==> src/rtl/sata_phy_pkg.sv <==
// sata_phy_pkg: state encoding and default timing constants for the GTX reset sequencer
package sata_phy_pkg;

  typedef enum logic [3:0] {
    S_RESET     = 4'd0,
    S_CPLL_RST  = 4'd1,
    S_WAIT_LOCK = 4'd2,
    S_PMA_RST   = 4'd3,
    S_WAIT_USR  = 4'd4,
    S_WAIT_DONE = 4'd5,
    S_READY     = 4'd6,
    S_RX_RST    = 4'd7,
    S_RX_WAIT   = 4'd8
  } state_t;

  localparam int CPLLRST_TIME_D    = 8;
  localparam int TXPMARESET_TIME_D = 1;
  localparam int RXEYERESET_TIME_D = 35;
  localparam int RXRST_TIME_D      = 8;
  localparam int LOCK_TIMEOUT_D    = 4095;

  function automatic int max2(input int a, input int b);
    return (a > b) ? a : b;
  endfunction

endpackage

==> src/rtl/sata_sync2.sv <==
// sata_sync2: two-flop synchronizer into the gtrefclk domain, cleared by extrst
module sata_sync2 (
  input  logic gtrefclk,
  input  logic extrst,
  input  logic d,
  output logic q
);

  logic [1:0] r;

  // shift the async level through two flops
  always_ff @(posedge gtrefclk or posedge extrst)
    if (extrst) r <= '0;
    else r <= {r[0], d};

  assign q = r[1];

endmodule

==> src/rtl/gtx_rst_seq.sv <==
// gtx_rst_seq: GTX CPLL/PMA/userrdy reset sequencer with OOB RX reset handshake; GTX_RST_SEQ_TIMEOUT_EN enables lock/done timeout retries
module gtx_rst_seq
  import sata_phy_pkg::*;
#(
  parameter int CPLLRST_TIME    = CPLLRST_TIME_D,
  parameter int TXPMARESET_TIME = TXPMARESET_TIME_D,
  parameter int RXEYERESET_TIME = RXEYERESET_TIME_D,
  parameter int RXRST_TIME      = RXRST_TIME_D,
  parameter int LOCK_TIMEOUT    = LOCK_TIMEOUT_D
) (
  input  logic       gtrefclk,
  input  logic       extrst,
  input  logic       cplllock,
  input  logic       usrpll_locked,
  input  logic       txresetdone,
  input  logic       rxresetdone,
  input  logic       rxreset_req,
  output logic       cpllreset,
  output logic       txreset,
  output logic       rxreset,
  output logic       txuserrdy,
  output logic       rxuserrdy,
  output logic       gtx_ready,
  output logic       rxreset_ack,
  output logic [3:0] state,
  output logic [7:0] retry_cnt
);

`ifdef GTX_RST_SEQ_TIMEOUT_EN
  localparam bit TMO_EN = 1'b1;
`else
  localparam bit TMO_EN = 1'b0;
`endif

  localparam logic [8:0]  T_CPLL  = 9'(CPLLRST_TIME);
  localparam logic [8:0]  T_PMA   = 9'(max2(TXPMARESET_TIME, RXEYERESET_TIME));
  localparam logic [8:0]  T_EYE   = 9'(RXEYERESET_TIME);
  localparam logic [8:0]  T_RXRST = 9'(RXRST_TIME);
  localparam logic [16:0] T_LOCK  = 17'(LOCK_TIMEOUT);

  state_t      st, st_n;
  logic [4:0]  a_in, s;
  logic        lock_s, usr_s, txdone_s, rxdone_s, req_s;
  logic [7:0]  cnt, retry;
  logic [8:0]  elapsed;
  logic [15:0] tmr;
  logic        tmo, retry_inc;

  assign a_in = {rxreset_req, rxresetdone, txresetdone, usrpll_locked, cplllock};
  assign {req_s, rxdone_s, txdone_s, usr_s, lock_s} = s;

  for (genvar i = 0; i < 5; i++) begin : g_sync
    sata_sync2 u_sync (.gtrefclk(gtrefclk), .extrst(extrst), .d(a_in[i]), .q(s[i]));
  end

  assign elapsed   = {1'b0, cnt} + 9'd1;
  assign tmo       = TMO_EN && (({1'b0, tmr} + 17'd1) >= T_LOCK);
  assign retry_inc = (st_n == S_CPLL_RST) && ((st == S_WAIT_LOCK) || (st == S_WAIT_DONE && lock_s));
  assign state     = st;
  assign retry_cnt = retry;

  // next-state decode; lock loss from PMA_RST onward overrides every other exit
  always_comb begin
    st_n = st;
    case (st)
      S_RESET:     st_n = S_CPLL_RST;
      S_CPLL_RST:  st_n = (elapsed >= T_CPLL) ? S_WAIT_LOCK : st;
      S_WAIT_LOCK: st_n = lock_s ? S_PMA_RST : (tmo ? S_CPLL_RST : st);
      S_PMA_RST:   st_n = (elapsed >= T_PMA) ? S_WAIT_USR : st;
      S_WAIT_USR:  st_n = usr_s ? S_WAIT_DONE : st;
      S_WAIT_DONE: st_n = (txdone_s && rxdone_s) ? S_READY : (tmo ? S_CPLL_RST : st);
      S_READY:     st_n = (req_s && !rxreset_ack) ? S_RX_RST : st;
      S_RX_RST:    st_n = (elapsed >= T_RXRST) ? S_RX_WAIT : st;
      S_RX_WAIT:   st_n = (elapsed >= T_EYE && rxdone_s) ? S_READY : st;
      default:     st_n = S_RESET;
    endcase
    if (st >= S_PMA_RST && st <= S_RX_WAIT && !lock_s) st_n = S_CPLL_RST;
  end

  // state, per-state counters and outputs registered from the next state
  always_ff @(posedge gtrefclk or posedge extrst)
    if (extrst) begin
      st          <= S_RESET;
      cnt         <= '0;
      tmr         <= '0;
      retry       <= '0;
      cpllreset   <= 1'b1;
      txreset     <= 1'b1;
      rxreset     <= 1'b1;
      txuserrdy   <= 1'b0;
      rxuserrdy   <= 1'b0;
      gtx_ready   <= 1'b0;
      rxreset_ack <= 1'b0;
    end else begin
      st          <= st_n;
      cnt         <= (st_n != st) ? '0 : cnt + 8'(cnt != 8'hff);
      tmr         <= (st_n != st) ? '0 : tmr + 16'(tmr != 16'hffff);
      retry       <= retry + 8'(retry_inc && retry != 8'hff);
      cpllreset   <= st_n inside {S_RESET, S_CPLL_RST};
      txreset     <= st_n inside {S_RESET, S_CPLL_RST, S_WAIT_LOCK};
      rxreset     <= st_n inside {S_RESET, S_CPLL_RST, S_WAIT_LOCK, S_RX_RST};
      txuserrdy   <= st_n inside {S_WAIT_DONE, S_READY, S_RX_RST, S_RX_WAIT};
      rxuserrdy   <= st_n inside {S_WAIT_DONE, S_READY, S_RX_WAIT};
      gtx_ready   <= st_n == S_READY;
      rxreset_ack <= req_s && (rxreset_ack || (st == S_RX_WAIT && st_n == S_READY));
    end

endmodule
==> config.mk <==
export PLATFORM = asap7
export DESIGN_NAME = gtx_rst_seq
export DESIGN_NICKNAME = d
export VERILOG_FILES = /design/src/rtl/sata_phy_pkg.sv /design/src/rtl/sata_sync2.sv /design/src/rtl/gtx_rst_seq.sv
export SDC_FILE = /design/constraint.sdc
export NUM_CORES = 1
export LEC_CHECK = 0
export ABC_CLOCK_PERIOD_IN_PS = 440
export BUFFER_PORTS_ARGS = -buffer_cell BUFx4_ASAP7_75t_R
export CELL_PAD_IN_SITES_DETAIL_PLACEMENT = 0
export CELL_PAD_IN_SITES_GLOBAL_PLACEMENT = 1
export CORE_ASPECT_RATIO = 0.75
export CORE_MARGIN = 1
export CORE_UTILIZATION = 45
export CORNER = TC
export DETAILED_ROUTE_END_ITERATION = 6
export GPL_TIMING_DRIVEN = 1
export HOLD_SLACK_MARGIN = 15.0
export PLACE_DENSITY_LB_ADDON = 0.1
export SLEW_MARGIN = 25
export SYNTH_ARGS = -nofsm -noshare
export SYNTH_HDL_FRONTEND = slang
export SYNTH_SLANG_ARGS = --single-unit
==> constraint.sdc <==
# times in ps, capacitances in fF
create_clock -name gtrefclk -period 440 [get_ports gtrefclk]
set_input_delay 44 -clock gtrefclk [delete_from_list [all_inputs] [get_ports gtrefclk]]
set_output_delay 44 -clock gtrefclk [all_outputs]
set_load 3 [all_outputs]
==> flow_summary.toml, run 1 <==
[clocking]
cts_bufs_inserted = 5
worst_setup_hold_path_clk_slew_ps = 26
worst_skew_pair.late_latency_ps = 49
cts_max_path_buffers = 2
cts.sinks = 29
cts-hold-fix-buffers = 5
cts_root_buf = "BUFx2"
cts_tree = "done"
post-cts-setup-buffer-count = 0
cts_resized = 0
ctsHtreeMaxLevel = 2

[timing]
layout_worst_path_cycle_share_pct = 88.1
timing_worst_slew_pin_value_ps = 144
post-route-min-period_ps = 388
setup_tns_ps = 0
max_freq_mhz = 2580
maxSlewHeadroom_pct = 55.0
slew_viol_final = 0
timing.final.hold_violations = 0
unrepaired_setup_endpoints_after_global_routing = "false"
setup-violations-final = 0
post-route-worst-setup-slack_ps = 52.2
timing.clock.skew_ps = 4.61

[synthesis]
netlist-cell-type-count = 37
synthesis.yosys.warnings = 1
synth_compound_gate_area_share_pct = 17.0
synthSimpleGateAreaFrac_pct = 22.1
synth_comb_area_leader = "simple AND/OR/NAND/NOR gates"
synth.yosys.seq_area_share_pct = 46.6
synth.ff_latch_count = 29
synth_xor_area_share_pct = 2.04
post_synth_instance_area_um2 = 23.6
netlist_instances = 162
syn_area_per_cell_um2 = 0.146
synth_fa_ha_area_share_pct = 0

[place]
pre_cts_slack_ps = 56.7
detail_placement_hpwl_um = 307
place.gp.congestion = 0.561
buffer_ports.inserted = 17
placed_cells = 244

[critical_path]
critical_path.startpoint = "cnt[2]$_DFF_PP0_"
timing.critical_path.from_type = "flip-flop"
cp.required_ps = 485
critical_path.max_fanout = 8
critPathCaptureType = "flip-flop"
r2r-start = "cnt[2]$_DFF_PP0_"
critical_path.n_buffers_inverters = 1
timing_worst_setup_path_type = "flip-flop to flip-flop"
critPathMaxStageDelay_ps = 81
worstPathArrival_ps = 433
path_delay_family = "compound AO/OA/AOI/OAI gates"
cp_slowest_cell = "DFFASRHQNx1"
path_cells = "OR5x1 -> OA21x2 -> NAND2x1 -> AO211x2 -> OAI21x1 -> INVx4 -> XNOR2x2 -> OA211x2"

[power]
irDropWorstVdd_mv = 3.18
power.static_leakage_nw = 21.7
power_density_mw_per_mm2 = 8980

[route]
drc = 0
ant_nets = 0
vias_per_cell = 6.10
detailroute.via_count = 1585
initialDrtViolationCount = 52
drt_pass1_iterations = 3
drt-total-wl_um = 405
m4_length_um = 58
drt-wirelength-per-cell_um = 1.56
m3_wirelength_um = 178
wl_m2_um = 158

[hold_path]
hold_path_class = "primary input to async pin"

[finish]
diodes = 0
num-nets-final = 224
area_growth_syn_to_layout_pct = 19.2
finish.cell_count_without_fillers = 260
layout.cells.most_common_list = "DFFASRHQNx1 (29), TIEHIx1 (29), INVx1 (19)"
final_layout_size_suffix_gt1_share_pct = 36.1

[floorplanning]
die_w_um = 10.4
height_of_the_chip_um = 8.27
row_count = 22
start_util_pct = 47.7
ioPinCount = 26
die-area_um2 = 85.6
core-area_um2 = 49.4

[global_routing]
global_route.usage.total_pct = 6.14
grt_pass1_wl_um = 657
pin_count_of_the_biggest_net_entering_global_routing = 17
first_global_vias = 1430
grt_remaining_overflow = 0

[run]
max_cap_viol_count = 0

[status]
status = "finished, final reports clean"
## power by group
part | switching [mW] | internal (mW) | total (mW) | leakage, nW
Clock | 0.0250 | 0.0211 | 0.0461 | 0.648
Sequential | 0.0112 | 0.0729 | 0.0841 | 4.78
Combinational | 0.0631 | 0.0592 | 0.122 | 16.2
Total | 0.0992 | 0.153 | 0.252 | 21.7
## cell families (layout without fill, tap and decap cells)
group	Yosys count	count (layout)
compound gates	34	34
xor+xnor	3	3
buf+inv	41	60
flops	29	29
other cells	2	37
simple gates	53	53
## per-stage QoR
stage / power [mW] / hold slack (ps) / instance area (um^2) / utilization [%]
after detailed placement: 0.206 / 47.8 / 26.8 / 54.3
after global routing: 0.261 / 29.6 / 28.1 / 56.9
after CTS: 0.252 / 16.1 / 27.7 / 56.1
after floorplan: 0.195 / 33.6 / 25.1 / -
final: 0.252 / 31.4 / 28.1 / 56.9
after global placement: 0.206 / 46.7 / 26.8 / 54.3
## path summary, 6_finish.rpt
check / endpoint / slack (ps) / cells after the start
max: cnt[0]$_DFF_PP0_ / 52 / 8
min: rxreset_ack$_DFF_PP0_ / 31 / 2
max reg2reg: cnt[0]$_DFF_PP0_ / 52 / 8
min reg2reg: g_sync[3].u_sync.r[1]$_DFF_PP0_ / 47 / 1
max in group asynchronous: cnt[4]$_DFF_PP0_ / 322 / 3
min in group gtrefclk: g_sync[1].u_sync.r[0]$_DFF_PP0_ / 34 / 3
## synth_stat cells (all sizes together)
library cell | count | share of area (%)
AND2 | 6 | 2.2
AND3 | 10 | 4.0
AND4 | 6 | 2.8
AND5 | 1 | 0.49
AO21 | 8 | 3.0
AO211 | 2 | 2.0
AO32 | 2 | 0.99
AOI211 | 1 | 0.74
BUF | 18 | 7.1
DFFASRHQN | 29 | 47
INV | 23 | 4.7
NAND2 | 9 | 3.3
NAND3 | 1 | 0.68
NOR2 | 6 | 2.2
NOR3 | 1 | 0.68
OA21 | 9 | 3.9
OA211 | 3 | 1.5
OA22 | 2 | 1.2
OA33 | 1 | 0.62
OAI21 | 5 | 2.5
OAI22 | 1 | 0.62
OR2 | 2 | 1.1
OR3 | 6 | 2.2
OR4 | 3 | 1.3
OR5 | 2 | 0.99
TIEHI | 1 | 0.19
TIELO | 1 | 0.19
XNOR2 | 3 | 2.0
## layout make-up
cell class / count / area (um^2)
clock buffer: 6 / 0.569
fill: 260 / 21.3
multi-input combinational: 90 / 9.71
sequential: 29 / 11.0
inverter: 23 / 1.11
tie: 37 / 1.62
tap: 44 / 1.28
timing repair buffer: 31 / 2.81
## worst reg2reg max path, stage by stage, from the launching register on
cell,delay [ps]
DFFASRHQNx1,81
OR5x1,76
OA21x2,41
NAND2x1,22
AO211x2,35
OAI21x1,22
INVx4,16
XNOR2x2,47
OA211x2,44
## per-layer routing
metal / vias to the layer above / track usage, % / share of wire, %
M1: 608 / - / -
M2: 857 / 14.2 / 39
M3: 104 / 10.7 / 44
M4: 16 / 3.60 / 14
M5: 0 / 1.82 / 2.5
M6: 0 / 0 / 0
M7: - / 0 / 0
## state kept, by name (all words and copies together), names as in the netlist
signal           flops
cnt                  8
cpllreset            1
g_sync.u_sync.r     10
gtx_ready            1
rxreset              1
rxreset_ack          1
rxuserrdy            1
state                4
txreset              1
txuserrdy            1
Power figures use the tool's default switching activity.
==> run 2, diff against run 1 <==
--- a/config.mk
+++ b/config.mk
@@ -11,8 +11,10 @@
 export CELL_PAD_IN_SITES_GLOBAL_PLACEMENT = 1
 export CORE_ASPECT_RATIO = 0.75
 export CORE_MARGIN = 1
-export CORE_UTILIZATION = 45
+export CORE_UTILIZATION = 47
 export CORNER = TC
+export CTS_BUF_LIST = BUFx8_ASAP7_75t_R
+export CTS_CLUSTER_SIZE = 40
 export DETAILED_ROUTE_END_ITERATION = 6
 export GPL_TIMING_DRIVEN = 1
 export HOLD_SLACK_MARGIN = 15.0
==> run 2 against run 1 <==
Net effect:
- clock skew fell by 2.6 ps
- register-to-register slack got worse by 2 ps
- critical path depth unchanged
- first-iteration DRC count is 35% lower
- design area up 0.83%
- total power rose by 12%
- clock power grew 64%
- non-clock buffer count down 5
- global-route usage up 0.18 points
- core utilization is 2.0 points higher
- critical path type unchanged
- largest cell class unchanged
- highest routed layer unchanged
==> flow_summary.toml, run 2 (synthesized netlist as in run 1, its figures left out) <==
[route]
drc = 0
drt-wirelength-per-cell_um = 1.59
drt-total-wl_um = 408
detailroute.via_count = 1600
drt_pass1_iterations = 3
vias_per_cell = 6.23
ant_nets = 0
initialDrtViolationCount = 34

[power]
power_density_mw_per_mm2 = 10000
irDropWorstVdd_mv = 3.00
report.power.total_mw = 0.283
power.share.combinational_pct = 43.4
p_switching_mw = 0.104
p_int_mw = 0.180
power.share.clock_pct = 26.7
power.sequential.fraction_pct = 29.8
power.static_leakage_nw = 22.2
p_sw_share_pct = 36.7

[finish]
diodes = 0
largest_register_ffs = 10
finish.cell_count_without_fillers = 257
area_growth_syn_to_layout_pct = 20.2
layout.cells.most_common_list = "DFFASRHQNx1 (29), TIEHIx1 (29), INVx1 (20)"
final_layout_size_suffix_gt1_share_pct = 34.7
final_core_util_pct = 58.9
largest-register = "g_sync.u_sync.r"
fill_cells = 240
num-nets-final = 219

[hold_path]
hold_path_class = "primary input to flip-flop"
holdPathEnd = "g_sync[0].u_sync.r[0]$_DFF_PP0_"
whs_path_depth = 2
hold_start = "cplllock"

[timing]
maxSlewHeadroom_pct = 55.8
post-route-min-period_ps = 390
max_freq_mhz = 2560
timing_worst_slew_pin_value_ps = 141
unrepaired_setup_endpoints_after_global_routing = "false"
layout_worst_path_cycle_share_pct = 88.6
timing.final.hold_violations = 0
setup-violations-final = 0
setup_tns_ps = 0
slew_viol_final = 0
post-route-worst-setup-slack_ps = 50.0
timing.clock.skew_ps = 2.06

[critical_path]
critPathCaptureType = "flip-flop"
timing.critical_path.from_type = "flip-flop"
r2r-start = "cnt[2]$_DFF_PP0_"
worstPathArrival_ps = 430
cp.required_ps = 480
regToRegEndpoint = "cnt[0]$_DFF_PP0_"
critical_path.max_fanout = 8
reg2reg_slack_ps = 50
timing_worst_setup_path_type = "flip-flop to flip-flop"
worst_r2r_path_depth = 8

[place]
pre_cts_slack_ps = 54.7
place.gp.congestion = 0.568
detail_placement_hpwl_um = 305
placed_cells = 244
buffer_ports.inserted = 17

[clocking]
cts_bufs_inserted = 5
cts.sinks = 29
worst_skew_pair.late_latency_ps = 46
cts_tree = "done"
cts_resized = 0
cts_max_path_buffers = 2
ctsHtreeMaxLevel = 2
cts_root_buf = "BUFx8"
worst_setup_hold_path_clk_slew_ps = 13

[floorplanning]
core-area_um2 = 48.1
die_w_um = 10.2
row_count = 22
die-area_um2 = 82.8
start_util_pct = 49.0
ioPinCount = 26
height_of_the_chip_um = 8.13

[global_routing]
grt_pass1_wl_um = 644
global_route.usage.total_pct = 6.32
first_global_vias = 1441
grt_remaining_overflow = 0
pin_count_of_the_biggest_net_entering_global_routing = 18

[run]
max_cap_viol_count = 0

[status]
status = "finished, final reports clean"
==> run 2: metrics by stage <==
step | hold slack [ps] | instance area, um^2
finish | 22.9 | 28.3
floorplan | 33.6 | 25.1
global route | 21.5 | 28.3
global placement | 46.9 | 26.8
CTS | 22.6 | 28.3
detailed placement | 47.4 | 26.8
==> run 2: critical path, stage by stage, from the launching register on <==
cell	delay, ps
DFFASRHQNx1	79
OR5x1	76
OA21x2	41
NAND2x1	22
AO211x2	36
OAI21x1	22
INVx4	16
XNOR2x2	47
OA211x2	43
==> run 2: worst max-delay path by stage <==
stage / endpoint / slack (ps) / start / cells past startpoint
final: cnt[0]$_DFF_PP0_ / 50 / cnt[2]$_DFF_PP0_ / 8
after global placement: cnt[0]$_DFF_PP0_ / 63 / cnt[2]$_DFF_PP0_ / 8
after CTS: cnt[0]$_DFF_PP0_ / 52 / cnt[2]$_DFF_PP0_ / 8
after detailed placement: cnt[0]$_DFF_PP0_ / 55 / cnt[2]$_DFF_PP0_ / 8
after floorplan: cnt[0]$_DFF_PP0_ / 75 / cnt[3]$_DFF_PP0_ / 10
after global routing: cnt[0]$_DFF_PP0_ / 39 / cnt[2]$_DFF_PP0_ / 8
==> run 2: per-layer routing <==
metal	routed length, um	global-route usage [%]
M7	0	0
M6	0	0
M5	11	2.57
M4	53	3.43
M3	192	11.1
M2	151	14.4
==> run 2: timing repair <==
action | in CTS | in global routing
setup buffers | 0 | 0
endpoints found under the hold margin | 5 | 0
hold buffers | 5 | 0
==> run 2: cell type report <==
type                            count  area, um^2  share of cell area (%)
Clock buffer                        6        1.05                    3.71
Tap cell                           44        1.28                    4.53
Clock inverter                      2       0.117                   0.412
Tie cell                           37        1.62                    5.71
Multi-Input combinational cell     90        9.71                    34.3
Timing Repair Buffer               26        2.45                    8.65
Inverter                           23        1.11                    3.91
Sequential cell                    29        11.0                    38.8
==> run 2: power by group through the flow <==
stage / logic, mW / clock network (mW) / registers [mW]
global route: 0.128 / 0.0796 / 0.0852
CTS: 0.122 / 0.0763 / 0.0844
floorplan: 0.116 / 0 / 0.0794
finish: 0.123 / 0.0758 / 0.0845
global placement: 0.120 / 0 / 0.0857
detailed placement: 0.121 / 0 / 0.0855
==> run 3, diff against run 2 <==
--- a/config.mk
+++ b/config.mk
@@ -13,7 +13,7 @@
 export CORE_MARGIN = 1
 export CORE_UTILIZATION = 47
 export CORNER = TC
-export CTS_BUF_LIST = BUFx8_ASAP7_75t_R
+export CTS_BUF_LIST = BUFx4_ASAP7_75t_R BUFx8_ASAP7_75t_R
 export CTS_CLUSTER_SIZE = 40
 export DETAILED_ROUTE_END_ITERATION = 6
 export GPL_TIMING_DRIVEN = 1
==> run 3 against run 2 <==
Net effect:
- non-clock buffer count grew 5
- via count rose by 1.2%
- critical path depth unchanged
- worst setup slack got worse by 0.31 ps
- fmax is essentially flat
- wire length is 1.2% lower
- flip-flop and latch count is the same
- sequential share of layout area down 0.080 points
- critical endpoint unchanged
- count of clock-buffer cells in the layout up 1
- hold slack improved by 5.5 ps
- sequential power about the same
- first-iteration DRC count decreased by 21%
==> flow_summary.toml, run 3 (synthesized netlist as in run 1, its figures left out) <==
[clocking]
cts_tree = "done"
worst_setup_hold_path_clk_slew_ps = 19
cts.sinks = 29
worst_skew_pair.late_latency_ps = 53
ctsHtreeMaxLevel = 2
cts_max_path_buffers = 2
post-cts-setup-buffer-count = 0
cts_root_buf = "BUFx4"
cts_bufs_inserted = 5

[place]
pre_cts_slack_ps = 54.7
placedInstanceArea_um2 = 26.8
buffer_ports.inserted = 17
detail_placement_hpwl_um = 305
place.gp.congestion = 0.568

[critical_path]
worstPathArrival_ps = 438
path_cells = "OR5x1 -> OA21x2 -> NAND2x1 -> AO211x2 -> OAI21x1 -> INVx4 -> XNOR2x2 -> OA211x2"
cp_slowest_cell = "DFFASRHQNx1"
path_delay_family = "compound AO/OA/AOI/OAI gates"
critical_path.max_fanout = 8
cp.required_ps = 487
path_depth = 8
critPathMaxStageDelay_ps = 81
critical_path.n_buffers_inverters = 1
worst_r2r_path_depth = 8
critPathCaptureType = "flip-flop"
timing.critical_path.from_type = "flip-flop"
timing_worst_setup_path_type = "flip-flop to flip-flop"
reg2reg_slack_ps = 50

[route]
m4_length_um = 56
initialDrtViolationCount = 27
drt_pass1_iterations = 4
drt-total-wl_um = 403
drt-wirelength-per-cell_um = 1.54
drc = 0
ant_nets = 0
wl_m2_um = 150
vias_per_cell = 6.18
m3_wirelength_um = 186
detailroute.via_count = 1619

[timing]
max_freq_mhz = 2560
maxSlewHeadroom_pct = 55.8
timing.clock.skew_ps = 3.17
slew_viol_final = 0
post-route-worst-setup-slack_ps = 49.7
timing_worst_slew_pin_value_ps = 141
setup_tns_ps = 0
setup-violations-final = 0
unrepaired_setup_endpoints_after_global_routing = "false"
post-route-min-period_ps = 390
timing.final.hold_violations = 0
layout_worst_path_cycle_share_pct = 88.7

[floorplanning]
height_of_the_chip_um = 8.13
die-area_um2 = 82.8
start_util_pct = 49.0
core-area_um2 = 48.1
die_w_um = 10.2
ioPinCount = 26
row_count = 22

[global_routing]
global_route.usage.total_pct = 6.19
first_global_vias = 1430
grt_pass1_wl_um = 640
grt_remaining_overflow = 0
pin_count_of_the_biggest_net_entering_global_routing = 18

[power]
power_density_mw_per_mm2 = 9380
irDropWorstVdd_mv = 2.83
power.static_leakage_nw = 22.0

[hold_path]
hold_path_class = "primary input to async pin"

[status]
status = "finished, final reports clean"

[finish]
final_core_util_pct = 59.0
largest-register = "g_sync.u_sync.r"
final_layout_size_suffix_gt1_share_pct = 36.7
postLayoutCellArea_um2 = 28.4
num-nets-final = 224
diodes = 0
largest_register_ffs = 10
layout.cells.most_common_list = "DFFASRHQNx1 (29), TIEHIx1 (29), BUFx4 (23)"
fill_cells = 244
area_growth_syn_to_layout_pct = 20.4

[run]
max_cap_viol_count = 0
## run 3: changes by cell type in the layout (fill, tap and decap cells not counted), sizes merged
cell,delta
INV,-1
BUF,+6
## run 3: path summary, 6_finish.rpt
check	endpoint	from
worst max-delay path	cnt[0]$_DFF_PP0_	cnt[2]$_DFF_PP0_
worst min-delay path	g_sync[4].u_sync.r[0]$_DFF_PP0_	extrst
worst max register to register	cnt[0]$_DFF_PP0_	cnt[2]$_DFF_PP0_
worst min register to register	g_sync[2].u_sync.r[1]$_DFF_PP0_	g_sync[2].u_sync.r[0]$_DFF_PP0_
max in group asynchronous	cpllreset$_DFF_PP1_	extrst
min in group gtrefclk	g_sync[1].u_sync.r[0]$_DFF_PP0_	usrpll_locked
## run 3: timing repair
item / CTS / global route
hold endpoints to repair: 5 / 0
endpoints found under the setup margin: 0 / 0
gates resized for setup: 0 / 0
hold buffers: 10 / 0
## run 3: cell type report
class                           count  area [um^2]  area share, %
Clock buffer                        7        0.787           2.77
Timing Repair Buffer               31         2.81           9.91
Clock inverter                      1       0.0729          0.257
Tap cell                           44         1.28           4.52
Tie cell                           37         1.62           5.70
Multi-Input combinational cell     90         9.71           34.2
Sequential cell                    29         11.0           38.7
Inverter                           23         1.11           3.90
## run 3: worst reg2reg max path, stage by stage, from the launching register on
cell,delay (ps)
DFFASRHQNx1,81
OR5x1,76
OA21x2,42
NAND2x1,23
AO211x2,36
OAI21x1,22
INVx4,16
XNOR2x2,47
OA211x2,44
## run 3: power by group
group	switching, mW	total, mW	internal, mW
sequential	0.0110	0.0842	0.0731
clock	0.0263	0.0592	0.0329
combinational	0.0636	0.123	0.0592
## run 3: per-layer routing
layer	global-route usage, %	part of all wire (%)	vias to the layer above
M1	-	-	610
M2	14.3	37	888
M3	10.8	46	108
M4	3.43	14	13
M5	2.27	2.5	0
M6	0	0	0
M7	0	0	-
## run 3: per-stage QoR
step,cells,hold slack (ps),power (mW)
6_report,262,28.5,0.266
5_1_grt,262,29.0,0.276
4_1_cts,262,29.3,0.267
3_5_place_dp,244,47.4,0.206
2_1_floorplan,197,33.6,0.195
3_3_place_gp,244,46.9,0.205
